==> src/rtl/button_tick_conditioner_pkg.sv <==
// button_tick_conditioner_pkg
//   Shared definitions for the button/tick input-conditioning slice:
//   debounce FSM state encoding and elaboration-time parameter checks.
//   No ports.

// Elaboration-time lower-bound check on an integer parameter.
`define BTC_PARAM_MIN(P, MIN) \
  if ((P) < (MIN)) begin : g_param_range_chk \
    $error("parameter P below its minimum value MIN"); \
  end

package button_tick_conditioner_pkg;

  // Debounce FSM states; the encoding is fixed so that state bit 1 equals
  // the accepted level and bit 0 marks a pending (counting) transition.
  typedef enum logic [1:0] {
    IDLE_LOW  = 2'b00,
    WAIT_HIGH = 2'b01,
    IDLE_HIGH = 2'b10,
    WAIT_LOW  = 2'b11
  } deb_state_e;

endpackage

==> src/rtl/button_tick_conditioner_if.sv <==
// button_tick_conditioner_if
//   Groups the conditioner's pin-side and strobe-side signals.
//   btn_in      raw asynchronous button pin, active-high
//   tick_en     prescaler enable
//   btn_level   debounced button level
//   btn_press   one-cycle strobe on accepted 0->1 transition
//   btn_release one-cycle strobe on accepted 1->0 transition
//   tick        one-cycle strobe every PRESCALE enabled cycles
//   master: drives btn_in/tick_en, observes outputs (stimulus / consumer side)
//   slave : the conditioner itself

interface button_tick_conditioner_if;
  logic btn_in;
  logic tick_en;
  logic btn_level;
  logic btn_press;
  logic btn_release;
  logic tick;

  modport master (
    output btn_in,
    output tick_en,
    input  btn_level,
    input  btn_press,
    input  btn_release,
    input  tick
  );

  modport slave (
    input  btn_in,
    input  tick_en,
    output btn_level,
    output btn_press,
    output btn_release,
    output tick
  );
endinterface

==> src/rtl/button_tick_conditioner_tick_prescaler.sv <==
// tick_prescaler
//   Programmable-rate strobe generator. While tick_en is high, tick pulses
//   for one cycle every PRESCALE enabled cycles; dropping tick_en discards
//   the partial count. PRESCALE=1 gives tick held high while enabled.
//   clk     system clock, rising edge
//   reset   synchronous reset, active-high
//   tick_en count enable
//   tick    registered rate strobe

module tick_prescaler #(
  parameter  int unsigned PRESCALE = 50000000,
  localparam int unsigned PS_W     = $clog2(PRESCALE + 1)
) (
  input  logic clk,
  input  logic reset,
  input  logic tick_en,
  output logic tick
);
  import button_tick_conditioner_pkg::*;

  `BTC_PARAM_MIN(PRESCALE, 1)

  localparam logic [PS_W-1:0] LP_LAST = PS_W'(PRESCALE - 1);

  logic [PS_W-1:0] r_pcnt;
  logic            r_tick;

  always_ff @(posedge clk) begin
    if (reset) begin
      r_pcnt <= '0;
      r_tick <= 1'b0;
    end else if (!tick_en) begin
      r_pcnt <= '0;
      r_tick <= 1'b0;
    end else if (r_pcnt == LP_LAST) begin
      r_pcnt <= '0;
      r_tick <= 1'b1;
    end else begin
      r_pcnt <= r_pcnt + PS_W'(1);
      r_tick <= 1'b0;
    end
  end

  assign tick = r_tick;
endmodule

==> src/rtl/button_tick_conditioner.sv <==
// button_tick_conditioner
//   Input-conditioning stage: synchronizes and debounces a raw push-button
//   into a level plus press/release strobes, and generates a prescaled
//   tick strobe. Debouncer and prescaler are independent.
//   clk    system clock, rising edge
//   reset  synchronous reset, active-high (dominates all inputs)
//   bus    slave side of button_tick_conditioner_if
//            btn_in, tick_en                          inputs
//            btn_level, btn_press, btn_release, tick  registered outputs

module button_tick_conditioner #(
  parameter  int unsigned DEBOUNCE_CYCLES = 1000000,
  parameter  int unsigned PRESCALE        = 50000000,
  localparam int unsigned CNT_W           = $clog2(DEBOUNCE_CYCLES + 1)
) (
  input  logic                        clk,
  input  logic                        reset,
  button_tick_conditioner_if.slave    bus
);
  import button_tick_conditioner_pkg::*;

  `BTC_PARAM_MIN(DEBOUNCE_CYCLES, 2)

  localparam logic [CNT_W-1:0] LP_LAST = CNT_W'(DEBOUNCE_CYCLES - 1);

  // Two-flop synchronizer; only r_sync2 is consumed downstream.
  logic r_sync1;
  logic r_sync2;

  always_ff @(posedge clk) begin
    if (reset) begin
      r_sync1 <= 1'b0;
      r_sync2 <= 1'b0;
    end else begin
      r_sync1 <= bus.btn_in;
      r_sync2 <= r_sync1;
    end
  end

  // Debounce FSM: a transition is accepted after DEBOUNCE_CYCLES
  // consecutive synchronized samples at the new level.
  deb_state_e       r_state;
  deb_state_e       w_state_nxt;
  logic [CNT_W-1:0] r_cnt;
  logic [CNT_W-1:0] w_cnt_nxt;
  logic             r_level;
  logic             w_level_nxt;
  logic             r_press;
  logic             w_press_nxt;
  logic             r_release;
  logic             w_release_nxt;

  always_ff @(posedge clk) begin
    if (reset) begin
      r_state   <= IDLE_LOW;
      r_cnt     <= '0;
      r_level   <= 1'b0;
      r_press   <= 1'b0;
      r_release <= 1'b0;
    end else begin
      r_state   <= w_state_nxt;
      r_cnt     <= w_cnt_nxt;
      r_level   <= w_level_nxt;
      r_press   <= w_press_nxt;
      r_release <= w_release_nxt;
    end
  end

  always_comb begin
    w_state_nxt   = r_state;
    w_cnt_nxt     = r_cnt;
    w_level_nxt   = r_level;
    w_press_nxt   = 1'b0;
    w_release_nxt = 1'b0;
    case (r_state)
      IDLE_LOW: begin
        if (r_sync2) begin
          w_state_nxt = WAIT_HIGH;
          w_cnt_nxt   = CNT_W'(1);
        end
      end
      WAIT_HIGH: begin
        if (!r_sync2) begin
          // bounce: abandon the pending press silently
          w_state_nxt = IDLE_LOW;
          w_cnt_nxt   = '0;
        end else if (r_cnt == LP_LAST) begin
          w_state_nxt = IDLE_HIGH;
          w_cnt_nxt   = '0;
          w_level_nxt = 1'b1;
          w_press_nxt = 1'b1;
        end else begin
          w_cnt_nxt = r_cnt + CNT_W'(1);
        end
      end
      IDLE_HIGH: begin
        if (!r_sync2) begin
          w_state_nxt = WAIT_LOW;
          w_cnt_nxt   = CNT_W'(1);
        end
      end
      WAIT_LOW: begin
        if (r_sync2) begin
          w_state_nxt = IDLE_HIGH;
          w_cnt_nxt   = '0;
        end else if (r_cnt == LP_LAST) begin
          w_state_nxt   = IDLE_LOW;
          w_cnt_nxt     = '0;
          w_level_nxt   = 1'b0;
          w_release_nxt = 1'b1;
        end else begin
          w_cnt_nxt = r_cnt + CNT_W'(1);
        end
      end
      default: begin
        w_state_nxt = IDLE_LOW;
        w_cnt_nxt   = '0;
      end
    endcase
  end

  logic w_tick;

  tick_prescaler #(
    .PRESCALE (PRESCALE)
  ) u_tick_prescaler (
    .clk     (clk),
    .reset   (reset),
    .tick_en (bus.tick_en),
    .tick    (w_tick)
  );

  assign bus.btn_level   = r_level;
  assign bus.btn_press   = r_press;
  assign bus.btn_release = r_release;
  assign bus.tick        = w_tick;
endmodule

==> src/flat_wrapper.sv <==
// flat-port wrapper written by rule: the top's interface ports become plain ports
module button_tick_conditioner_flat import button_tick_conditioner_pkg::*;
#(
  parameter  int unsigned DEBOUNCE_CYCLES = 1000000,
  parameter  int unsigned PRESCALE        = 50000000,
  localparam int unsigned CNT_W           = $clog2(DEBOUNCE_CYCLES + 1)
)
  (clk, reset, bus_btn_in, bus_tick_en, bus_btn_level, bus_btn_press, bus_btn_release, bus_tick);
  button_tick_conditioner_if bus_i ();
  input  logic clk;
  input  logic reset;
  input wire logic [$bits(bus_i.btn_in)-1:0] bus_btn_in;
  input wire logic [$bits(bus_i.tick_en)-1:0] bus_tick_en;
  output wire logic [$bits(bus_i.btn_level)-1:0] bus_btn_level;
  output wire logic [$bits(bus_i.btn_press)-1:0] bus_btn_press;
  output wire logic [$bits(bus_i.btn_release)-1:0] bus_btn_release;
  output wire logic [$bits(bus_i.tick)-1:0] bus_tick;
  assign bus_i.btn_in = bus_btn_in;
  assign bus_i.tick_en = bus_tick_en;
  assign bus_btn_level = bus_i.btn_level;
  assign bus_btn_press = bus_i.btn_press;
  assign bus_btn_release = bus_i.btn_release;
  assign bus_tick = bus_i.tick;
  button_tick_conditioner #(.DEBOUNCE_CYCLES(DEBOUNCE_CYCLES), .PRESCALE(PRESCALE)) u_core (.clk(clk), .reset(reset), .bus(bus_i));
endmodule
==> config.mk <==
export PLATFORM = asap7
export DESIGN_NAME = button_tick_conditioner_flat
export DESIGN_NICKNAME = d
export VERILOG_FILES = /design/src/rtl/button_tick_conditioner_pkg.sv /design/src/rtl/button_tick_conditioner_if.sv /design/src/rtl/button_tick_conditioner_tick_prescaler.sv /design/src/rtl/button_tick_conditioner.sv /design/src/flat_wrapper.sv
export SDC_FILE = /design/constraint.sdc
export NUM_CORES = 1
export LEC_CHECK = 0
export BUFFER_PORTS_ARGS = -buffer_cell BUFx2_ASAP7_75t_R
export CAP_MARGIN = 0
export CORE_MARGIN = 0.5
export CORE_UTILIZATION = 45
export CORNER = TC
export DETAILED_ROUTE_END_ITERATION = 10
export PLACE_DENSITY = 0.7
export SLEW_MARGIN = 10
export SYNTH_ARGS = -nofsm -noshare
export SYNTH_HDL_FRONTEND = slang
export SYNTH_SLANG_ARGS = --single-unit
export TNS_END_PERCENT = 100
==> constraint.sdc <==
# times in ps, capacitances in fF
create_clock -name clk -period 375 [get_ports clk]
set_input_delay 0 -clock clk [delete_from_list [all_inputs] [get_ports clk]]
set_output_delay 0 -clock clk [all_outputs]
set_load 3 [all_outputs]
Yosys cells after proc, flatten, opt, wreduce, memory -nomap -nowiden
Index checks and enable logic that the tools add are counted.

Add/sub/neg operators: 2. Multipliers: 0. Div/mod/pow operators: 0. Order comparisons: 0. Equality and inequality tests: 13. Shifts and indexed selects: 0. Multiplexer cells: 20. Bitwise logic cells: 4. Reduce and logical (&&, ||, !) cells: 9.

Operators by type and width (number): 20-bit 2-to-1 mux (5); 20-bit case mux with 4 select lines (1); 26-bit by 1-bit adder with 26-bit output, second input constant (1); 26-bit equality test, second input constant (1); 20-bit by 1-bit adder with 20-bit output, second input constant (1); 20-bit equality test, second input constant (1); 2-bit 2-to-1 mux (6); 3-bit OR reduction (3); 2-bit by 1-bit inequality test with 1-bit output, second input constant (4); 2-bit case mux with 4 select lines (1); 1-bit 2-to-1 mux (6); 5-bit AND reduction (1); 2-bit equality test, second input constant (2); 2-bit inequality test, second input constant (2); 1-bit inverter (4); 4-bit AND reduction (1); 3-bit by 1-bit inequality test with 1-bit output, second input constant (1); 3-bit inequality test, second input constant (1); 2-bit by 1-bit equality test with 1-bit output, second input constant (1); 2-bit zero test (1); 1-bit case mux with 2 select lines (1); 2-bit AND reduction (1); 2-bit nonzero test (1); 2-bit OR reduction (1).

Register bits: 54. Latch bits: 0. Memory bits (writable): 0. Memory bits (read-only): 0. Input port bits: 4. Output and inout bits: 4. Logic and storage cells: 57. Memories kept: 0.

Logic depth before layout (Yosys ltp)
Gate-level depths: netlist of the first run.

Word-level depth: 4. Gate-level depth with buffers: 8. Mapped depth without buffers: 5.

Hierarchy
A second synthesis of the first run with hierarchy kept.

Cell total of the unflattened synthesis: 295. Area total of the unflattened synthesis: 39.526 µm².

By module, submodules not included: button_tick_conditioner (instances 1, cells each 168, area each 22.045 µm²); tick_prescaler (instances 1, cells each 127, area each 17.481 µm²).

Least setup slack after synthesis of the first run
No wires, ideal clock.

Path type: reg-to-reg. Start: reg u_core.u_tick_prescaler.r_pcnt[0]. End: reg u_core.u_tick_prescaler.r_pcnt[25]. Setup time: 20.1 ps. Data arrival time: 289.3 ps. Slack: 65.6 ps. Stages on the path, launching flop included: 9. Clock period less this slack: 309.4 ps. Cell sequence: DFFHQNx1 -> OR5x1 -> BUFx6f -> OR3x1 -> BUFx6f -> OR4x1 -> BUFx6f -> OAI21x1 -> AND3x2.

Cells in the longest elaborated chain, start to end: 2. Elaborated cells between the ends (all ways): 3.

RTL lines: start: declaration (line button_tick_conditioner_tick_prescaler.sv:25) `logic [PS_W-1:0] r_pcnt;`; start signal: assignment (line button_tick_conditioner_tick_prescaler.sv:39) `r_pcnt <= r_pcnt + PS_W'(1);`; branches (longest 2 deep; another with 26-bit by 1-bit adder with 26-bit output).

Parallel ways; which one is timed is not known. A chain may end at the register's enable or synchronous reset.

Final worst setup path of the first run
Start: reg u_core.u_tick_prescaler.r_pcnt[0]. End: reg u_core.u_tick_prescaler.r_pcnt[24].

The elaborated chain is that of the path after synthesis.

==> results.toml, run 1 <==
[outcome]
outcome = "finished, final reports clean"

[place]
port_buffers = 7
post-place-ws_ps = 40.8
dp_cells = 368
detailed_place_hpwl_um = 454
dpl_cell_area_um2 = 41.4
place_congestion = 0.531

[timing]
hold_viol = 0
final-setup-viol-count = 0
rsz0062_at_grt = "false"
maxSlewHeadroom = 0.721
fin_ws_ps = 35.9
period_needed_ps = 339
worst_slew_pin_slew_ps = 89.4
skew_ps = 6.08
fmax_mhz = 2950
setup-tns-final_ps = 0
period_share = 0.904
hold-worst-slack_ps = 2.91
maxSlewViolCount = 0

[synth]
ys_seq_area_frac = 0.396
yosysTopAreaCell = "DFFHQNx1"
synth.net_count = 305
yosysWarnings = 1
async_reset_ff_frac = 0
yosysMostFrequentCell = "DFFHQNx1"
synth_flop_cell = "DFFHQNx1"
synth_common_cells = "DFFHQNx1 (54), INVx1 (30), OR3x1 (25)"
netlist.area_leader.share = 0.396
ys_ff_latch = 54
synthTopCellsByArea = "DFFHQNx1 (40%), OR3x1 (5.5%), NAND2x1 (5.1%), OR4x1 (4.9%), OAI21x1 (4.7%)"
syn_area_um2 = 39.7
syn_avg_cell_area_um2 = 0.132
syn-instance-count = 301
yosysUniqueCellTypes = 33

[worst_hold_path]
min_from = "bus_btn_in"
hold_depth = 5
hp-class = "input pin to register"

[critical_path]
arrival_ps = 401
crit_cells = 5
cp_slowest_cell = "DFFHQNx1"
end_kind = "register"
startpoint = "u_core.u_tick_prescaler.r_pcnt[0]"
worstReg2RegStart = "u_core.u_tick_prescaler.r_pcnt[0]"
cp_num_buf_inv = 0
cp_top_family = "simple AND/OR/NAND/NOR gates"
cp-start-kind = "register"
ff2ff_setup_slack_ps = 36
crit_chain = "OR5x1 -> OR5x1 -> OR4x1 -> AND3x2 -> OA211x2"
critPathMaxStageDelay_ps = 75
cp_max_fo = 25
worst_path_most_repeated_cell = "OR5x1"
crit_required_ps = 437
reg2reg_depth = 5
critical_path_class = "register to register"

[clocking]
root_buffer = "BUFx2"
clock_path_buffers = 2
clkTransAtPathRegs_ps = 48
cts_resized = 0
clkSinkCount = 54
cts_tree = "built"
cts_buffers = 5
cts_max_level = 2
clk_latency_ps = 60

[cells_and_area]
fin_util = 0.498
stdcell_count = 385
finish.net_count = 320
fin_area_um2 = 42.7
n_fill_cell = 426
area_delta_synth_final_pct = 7.48
diodes = 0
drive_gt1_frac = 0.271

[route]
first_pass_iters = 3
vias = 2637
viasPerCell = 6.85
remaining_drc_errors = 0
drt-total-wl_um = 627
wl_per_cell_um = 1.63
final_antenna_net_count = 0
drt_iter0_drc = 46

[power]
swShare = 0.245
powerDensity_mw_per_mm2 = 6110
pwr-share-comb = 0.056
power.internal_uw = 197
switchingPower_uw = 63.9
finalPower_uw = 261
max-vdd-ir-drop_v = 0.00193
pwr-share-seq = 0.657
power_leakage_nw = 37.3
clockPowerShare = 0.287

[global_routing]
grt_pass1_wl_um = 1060
gr-usage-all-layers = 0.0733
grt_max_degree = 31
grt_pass1_vias = 2397
gr-total-overflow = 0

[die]
initial_core_util = 0.463
die_area_um2 = 108
die-height_um = 10.4
die_w_um = 10.4
rows = 34
design.core.area_um2 = 85.8
ios = 8

[run]
maxCapViolations = 0
power by group through the flow:
stage               clock network (mW)  registers, mW  logic, mW
detailed placement                   0          0.179     0.0134
global placement                     0          0.179     0.0134
global route                    0.0805          0.172     0.0153
CTS                             0.0759          0.172     0.0146
finish                          0.0751          0.171     0.0146
floorplan                            0          0.179     0.0121
cells in the final DEF (no fill, tap or decap), drive strengths merged, types with 3 or more instances in the layout:
cell type,instances
OA31,6
DFFHQN,54
AO21,8
AND4,5
INV,32
AND5,3
OAI22,3
BUF,30
OR3,25
AND3,20
NAND2,23
OR5,9
OA211,7
OAI21,16
OR4,20
OR2,15
XOR2,5
AOI21,3
AND2,9
NOR2,11
OA21,5
XNOR2,3
worst reg2reg max path, stage delays in order, from the launching register on:
cell      delay [ps]
DFFHQNx1          75
OR5x1             68
OR5x1             52
OR4x1             39
AND3x2            47
OA211x2           61
layer usage:
layer,up-vias,routed length [um],track usage
M1,1090,-,-
M7,-,0,0
M5,0,6,0.0138
M2,1429,269,0.175
M4,13,30,0.0178
M3,105,320,0.148
M6,0,0,0
registers in the layout (all words and copies together), names as in the netlist:
| register | cells |
|---|---|
| u_core.u_tick_prescaler.r_pcnt | 26 |
| u_core.r_cnt | 20 |
| u_core.r_state | 2 |
| u_core.bus.btn_level | 1 |
| u_core.bus.btn_press | 1 |
| u_core.bus.btn_release | 1 |
| u_core.r_sync1 | 1 |
| u_core.r_sync2 | 1 |
| u_core.u_tick_prescaler.tick | 1 |
cell families after synthesis:
logic type,Yosys count,synth area share
compound gates,52,0.168
flops,54,0.396
xor+xnor,8,0.0326
simple gates,141,0.333
buf+inv,46,0.0708
path summary, 6_finish.rpt:
check,to
hold / removal,u_core.r_sync1
hold reg to reg,u_core.r_sync2
setup / recovery,u_core.u_tick_prescaler.r_pcnt[24]
setup reg to reg,u_core.u_tick_prescaler.r_pcnt[24]
cell type report:
class	count	area (um^2)	area share
clock buffers	6	0.481	0.0113
clock inverters	2	0.146	0.00341
inverters	30	1.31	0.0307
multi-input cells	201	21.2	0.496
flip-flops and latches	54	15.7	0.369
well taps	68	1.98	0.0464
repair buffers	24	1.87	0.0437
what timing repair did:
| item | CTS | global route |
|---|---|---|
| endpoints found under the setup margin | 0 | 0 |
| endpoints found under the hold margin | 24 | 0 |
| hold buffers | 9 | 0 |
| setup buffers | 0 | 0 |
(Power assumes the default switching activity.)
==> inputs of run 2 (changes only) <==
--- a/config.mk
+++ b/config.mk
@@ -11,6 +11,7 @@
 export CORE_UTILIZATION = 45
 export CORNER = TC
 export DETAILED_ROUTE_END_ITERATION = 10
+export MAX_ROUTING_LAYER = M5
 export PLACE_DENSITY = 0.7
 export SLEW_MARGIN = 10
 export SYNTH_ARGS = -nofsm -noshare
==> results.toml, run 2 (same netlist as run 1, synthesis figures left out) <==
[critical_path]
cp-start-kind = "register"
crit_required_ps = 438
critical_path_class = "register to register"
crit_path_end = "u_core.u_tick_prescaler.r_pcnt[22]"
worstReg2RegStart = "u_core.u_tick_prescaler.r_pcnt[0]"
startpoint = "u_core.u_tick_prescaler.r_pcnt[0]"
ff2ff_setup_slack_ps = 34
end_kind = "register"
reg2reg_depth = 5
arrival_ps = 403
rr_endpoint = "u_core.u_tick_prescaler.r_pcnt[22]"
cp_max_fo = 25

[place]
place_congestion = 0.551
port_buffers = 7
detailed_place_hpwl_um = 446

[timing]
maxSlewViolCount = 0
final-setup-viol-count = 0
period_needed_ps = 341
fmax_mhz = 2930
rsz0062_at_grt = "false"
worst_slew_pin_slew_ps = 87.5
period_share = 0.909
skew_ps = 7.40
hold-worst-slack_ps = 5.47
maxSlewHeadroom = 0.726
hold_viol = 0
setup-tns-final_ps = 0

[cells_and_area]
finish.net_count = 322
diodes = 0
top_regs = "u_core.u_tick_prescaler.r_pcnt: 26 flops, u_core.r_cnt: 20 flops, u_core.r_state: 2 flops"
final_cell_mix = "DFFHQNx1 (54), INVx1 (30), OR3x1 (25)"
fin_util = 0.508
final_common_cell = "DFFHQNx1"
drive_gt1_frac = 0.276
top_register = "u_core.u_tick_prescaler.r_pcnt"
area_delta_synth_final_pct = 9.57
largest_register_ffs = 26

[power]
power.internal_uw = 244
pwr-share-comb = 0.048
pwr-share-seq = 0.550
swShare = 0.216
switchingPower_uw = 67.2
clockPowerShare = 0.401
finalPower_uw = 312
max-vdd-ir-drop_v = 0.00318
power_leakage_nw = 38.6
powerDensity_mw_per_mm2 = 7150

[worst_hold_path]
hp-class = "input pin to register"

[route]
viasPerCell = 6.79
final_antenna_net_count = 0
drt_iter0_drc = 52
drt-total-wl_um = 635
remaining_drc_errors = 0
wl_per_cell_um = 1.64
vias = 2629
first_pass_iters = 5

[die]
die_w_um = 10.4
design.core.area_um2 = 85.8
initial_core_util = 0.463
rows = 34
die-height_um = 10.4
die_area_um2 = 108
ios = 8

[clocking]
clk_latency_ps = 61
cts_tree = "built"
clock_path_buffers = 2
clkTransAtPathRegs_ps = 53
root_buffer = "BUFx2"
cts_buffers = 5
postCtsSetupBuffers = 0
cts_max_level = 2
clkSinkCount = 54

[global_routing]
grt_pass1_wl_um = 1080
grt_max_degree = 31
gr-total-overflow = 0
gr-usage-all-layers = 0.0968
grt_pass1_vias = 2479

[outcome]
outcome = "finished, final reports clean"

[run]
maxCapViolations = 0
run 2: cell types whose count changed in the layout (fill, tap and decap cells not counted):
| cell | previous run | this run |
|---|---|---|
| BUFx2 | 21 | 23 |
| BUFx24 | 0 | 2 |
| BUFx4f | 1 | 0 |
| INVx3 | 2 | 1 |
run 2: worst min path at each step:
stage	slack, ps	startpoint	depth (start not counted)	end
6_report	5	reset	4	u_core.r_cnt[17]
5_1_grt	7	reset	4	u_core.r_sync2
4_1_cts	6	reset	4	u_core.bus.btn_level
3_5_place_dp	24	bus_tick_en	2	u_core.u_tick_prescaler.tick
3_3_place_gp	25	bus_btn_in	2	u_core.r_sync1
2_1_floorplan	3	bus_tick_en	1	u_core.u_tick_prescaler.tick
run 2: per-layer routing:
| layer | wire, um | vias to the layer above | share of wire | track usage |
|---|---|---|---|---|
| M7 | 0 | - | 0 | - |
| M6 | 0 | 0 | 0 | - |
| M5 | 10 | 0 | 0.016 | 0.0177 |
| M4 | 28 | 10 | 0.044 | 0.0174 |
| M3 | 332 | 76 | 0.52 | 0.155 |
| M2 | 263 | 1450 | 0.41 | 0.171 |
| M1 | - | 1093 | - | - |
run 2: power groups by stage:
stage / logic (mW) / registers (mW) / clock network [mW]
floorplan: 0.0121 / 0.179 / 0
global placement: 0.0134 / 0.179 / 0
detailed placement: 0.0135 / 0.179 / 0
CTS: 0.0150 / 0.172 / 0.126
global route: 0.0157 / 0.172 / 0.131
finish: 0.0150 / 0.172 / 0.125
run 2: worst max-delay path, stage by stage, from the launching register on:
cell,delay [ps]
DFFHQNx1,76
OR5x1,68
OR5x1,52
OR4x1,38
AND3x2,48
OA211x2,57
run 2: area by class of cell:
| cell class | count | area (um^2) |
|---|---|---|
| clock buffer | 7 | 1.24 |
| clock inverter | 1 | 0.0729 |
| fill | 426 | 42.2 |
| inverter | 30 | 1.31 |
| multi-input combinational | 201 | 21.2 |
| sequential | 54 | 15.7 |
| tap | 68 | 1.98 |
| timing repair buffer | 26 | 2.01 |
run 2: timing repair:
action / 4_1_cts / 5_1_grt
gates resized for setup: 0 / 0
hold buffers: 11 / 0
hold endpoints to repair: 26 / 0
run 2: metrics by stage:
stage | worst slack (ps) | area, um^2 | instances
global placement | 47.4 | 41.4 | 368
detailed placement | 39.4 | 41.4 | 368
floorplan | 65.6 | 39.7 | 301
global route | 24.5 | 43.6 | 387
finish | 34.1 | 43.6 | 387
CTS | 35.0 | 43.6 | 387
==> inputs of run 3 (changes only) <==
--- a/config.mk
+++ b/config.mk
@@ -5,8 +5,7 @@
 export SDC_FILE = /design/constraint.sdc
 export NUM_CORES = 1
 export LEC_CHECK = 0
-export BUFFER_PORTS_ARGS = -buffer_cell BUFx2_ASAP7_75t_R
-export CAP_MARGIN = 0
+export BUFFER_PORTS_ARGS = -buffer_cell BUFx3_ASAP7_75t_R
 export CORE_MARGIN = 0.5
 export CORE_UTILIZATION = 45
 export CORNER = TC
==> results.toml, run 3 (same netlist as run 1, synthesis figures left out) <==
[timing]
period_share = 0.901
setup-tns-final_ps = 0
hold-worst-slack_ps = -0.119
skew_ps = 6.88
rsz0062_at_grt = "false"
final-setup-viol-count = 0
worst_slew_pin_slew_ps = 89.2
maxSlewViolCount = 0
maxSlewHeadroom = 0.721
hold_viol = 1
period_needed_ps = 338
fmax_mhz = 2960

[worst_hold_path]
hp-class = "input pin to register"
min_from = "bus_tick_en"

[critical_path]
cp_top_family = "simple AND/OR/NAND/NOR gates"
worst_path_most_repeated_cell = "OR5x1"
crit_required_ps = 444
cp_slowest_cell = "DFFHQNx1"
critical_path_class = "register to register"
cp_max_fo = 25
worstReg2RegStart = "u_core.u_tick_prescaler.r_pcnt[0]"
cp_num_buf_inv = 0
arrival_ps = 407
startpoint = "u_core.u_tick_prescaler.r_pcnt[0]"
crit_chain = "OR5x1 -> OR5x1 -> OR4x1 -> AND3x2 -> OA211x2"
critPathMaxStageDelay_ps = 77
end_kind = "register"
cp-start-kind = "register"

[clocking]
postCtsSetupBuffers = 0
cts_max_level = 2
clock_path_buffers = 2
clkSinkCount = 54
cts_buffers = 5
holdBufCountCts = 11
root_buffer = "BUFx2"
cts_resized = 0
clkTransAtPathRegs_ps = 54
clk_latency_ps = 62
cts_tree = "built"

[cells_and_area]
top_register = "u_core.u_tick_prescaler.r_pcnt"
finish.net_count = 319
final_cell_mix = "DFFHQNx1 (54), INVx1 (30), OR3x1 (25)"
multi_input_area_um2 = 21.2
n_fill_cell = 413
top_regs = "u_core.u_tick_prescaler.r_pcnt: 26 flops, u_core.r_cnt: 20 flops, u_core.r_state: 2 flops"
final_common_cell = "DFFHQNx1"
diodes = 0
drive_gt1_frac = 0.269
regArea_um2 = 15.7
area_delta_synth_final_pct = 8.95
largest_register_ffs = 26

[power]
finalPower_uw = 291
pwr-share-comb = 0.052
power.internal_uw = 221
switchingPower_uw = 70.2
max-vdd-ir-drop_v = 0.00257
swShare = 0.241
pwr-share-seq = 0.590
powerDensity_mw_per_mm2 = 6720
power_leakage_nw = 38.0
clockPowerShare = 0.359

[global_routing]
gr-total-overflow = 0
grt_pass1_wl_um = 1080
grt_max_degree = 29
grt_pass1_vias = 2443
gr-usage-all-layers = 0.0968

[route]
first_pass_iters = 4
remaining_drc_errors = 0
vias = 2669
wl_per_cell_um = 1.64
drt_iter0_drc = 81
drt-total-wl_um = 630
viasPerCell = 6.95
final_antenna_net_count = 0

[die]
design.core.area_um2 = 85.8
die_area_um2 = 108
rows = 34
initial_core_util = 0.463
die_w_um = 10.4
ios = 8
die-height_um = 10.4

[place]
place_congestion = 0.552
detailed_place_hpwl_um = 435
port_buffers = 7

[run]
maxCapViolations = 0

[outcome]
outcome = "finished with violations"
violations = "negative hold slack"
## run 3: metal layers
| metal | global-route usage | wire length [um] | vias to the layer above |
|---|---|---|---|
| M7 | - | 0 | - |
| M6 | - | 0 | 0 |
| M5 | 0.0123 | 7 | 0 |
| M4 | 0.0174 | 32 | 11 |
| M3 | 0.151 | 318 | 124 |
| M2 | 0.181 | 272 | 1447 |
| M1 | - | - | 1087 |
## run 3: path summary, 6_finish.rpt
check,to,cells after the start,slack [ps]
worst min register to register,u_core.r_sync2,1,49
worst min-delay path,u_core.u_tick_prescaler.tick,5,-0.1
worst max-delay path,u_core.u_tick_prescaler.r_pcnt[24],5,37
worst max register to register,u_core.u_tick_prescaler.r_pcnt[24],5,37
## run 3: worst reg2reg max path: stages, from the launching register on
cell	delay, ps
DFFHQNx1	77
OR5x1	68
OR5x1	52
OR4x1	37
AND3x2	47
OA211x2	63
## run 3: per-stage QoR
stage | std cells | setup slack, ps | cell area, um^2 | utilization
after floorplan | 301 | 65.6 | 39.7 | -
after CTS | 384 | 42.7 | 43.3 | 0.505
after global placement | 365 | 47.9 | 41.3 | 0.481
after detailed placement | 365 | 42.7 | 41.3 | 0.481
final | 384 | 37.2 | 43.3 | 0.505
after global routing | 384 | 29.8 | 43.3 | 0.505
## run 3: area by class of cell
type / instances / share of cell area
multi-input cells: 201 / 0.489
flip-flops and latches: 54 / 0.364
well taps: 68 / 0.0458
repair buffers: 23 / 0.0428
inverters: 30 / 0.0303
clock buffers: 6 / 0.0185
clock inverters: 2 / 0.00976
## run 3: power by group through the flow
stage	Sequential [mW]	Combinational, mW	Clock, mW
finish	0.172	0.0150	0.104
global route	0.172	0.0158	0.110
CTS	0.172	0.0150	0.105
detailed placement	0.179	0.0132	0
global placement	0.179	0.0131	0
floorplan	0.179	0.0121	0
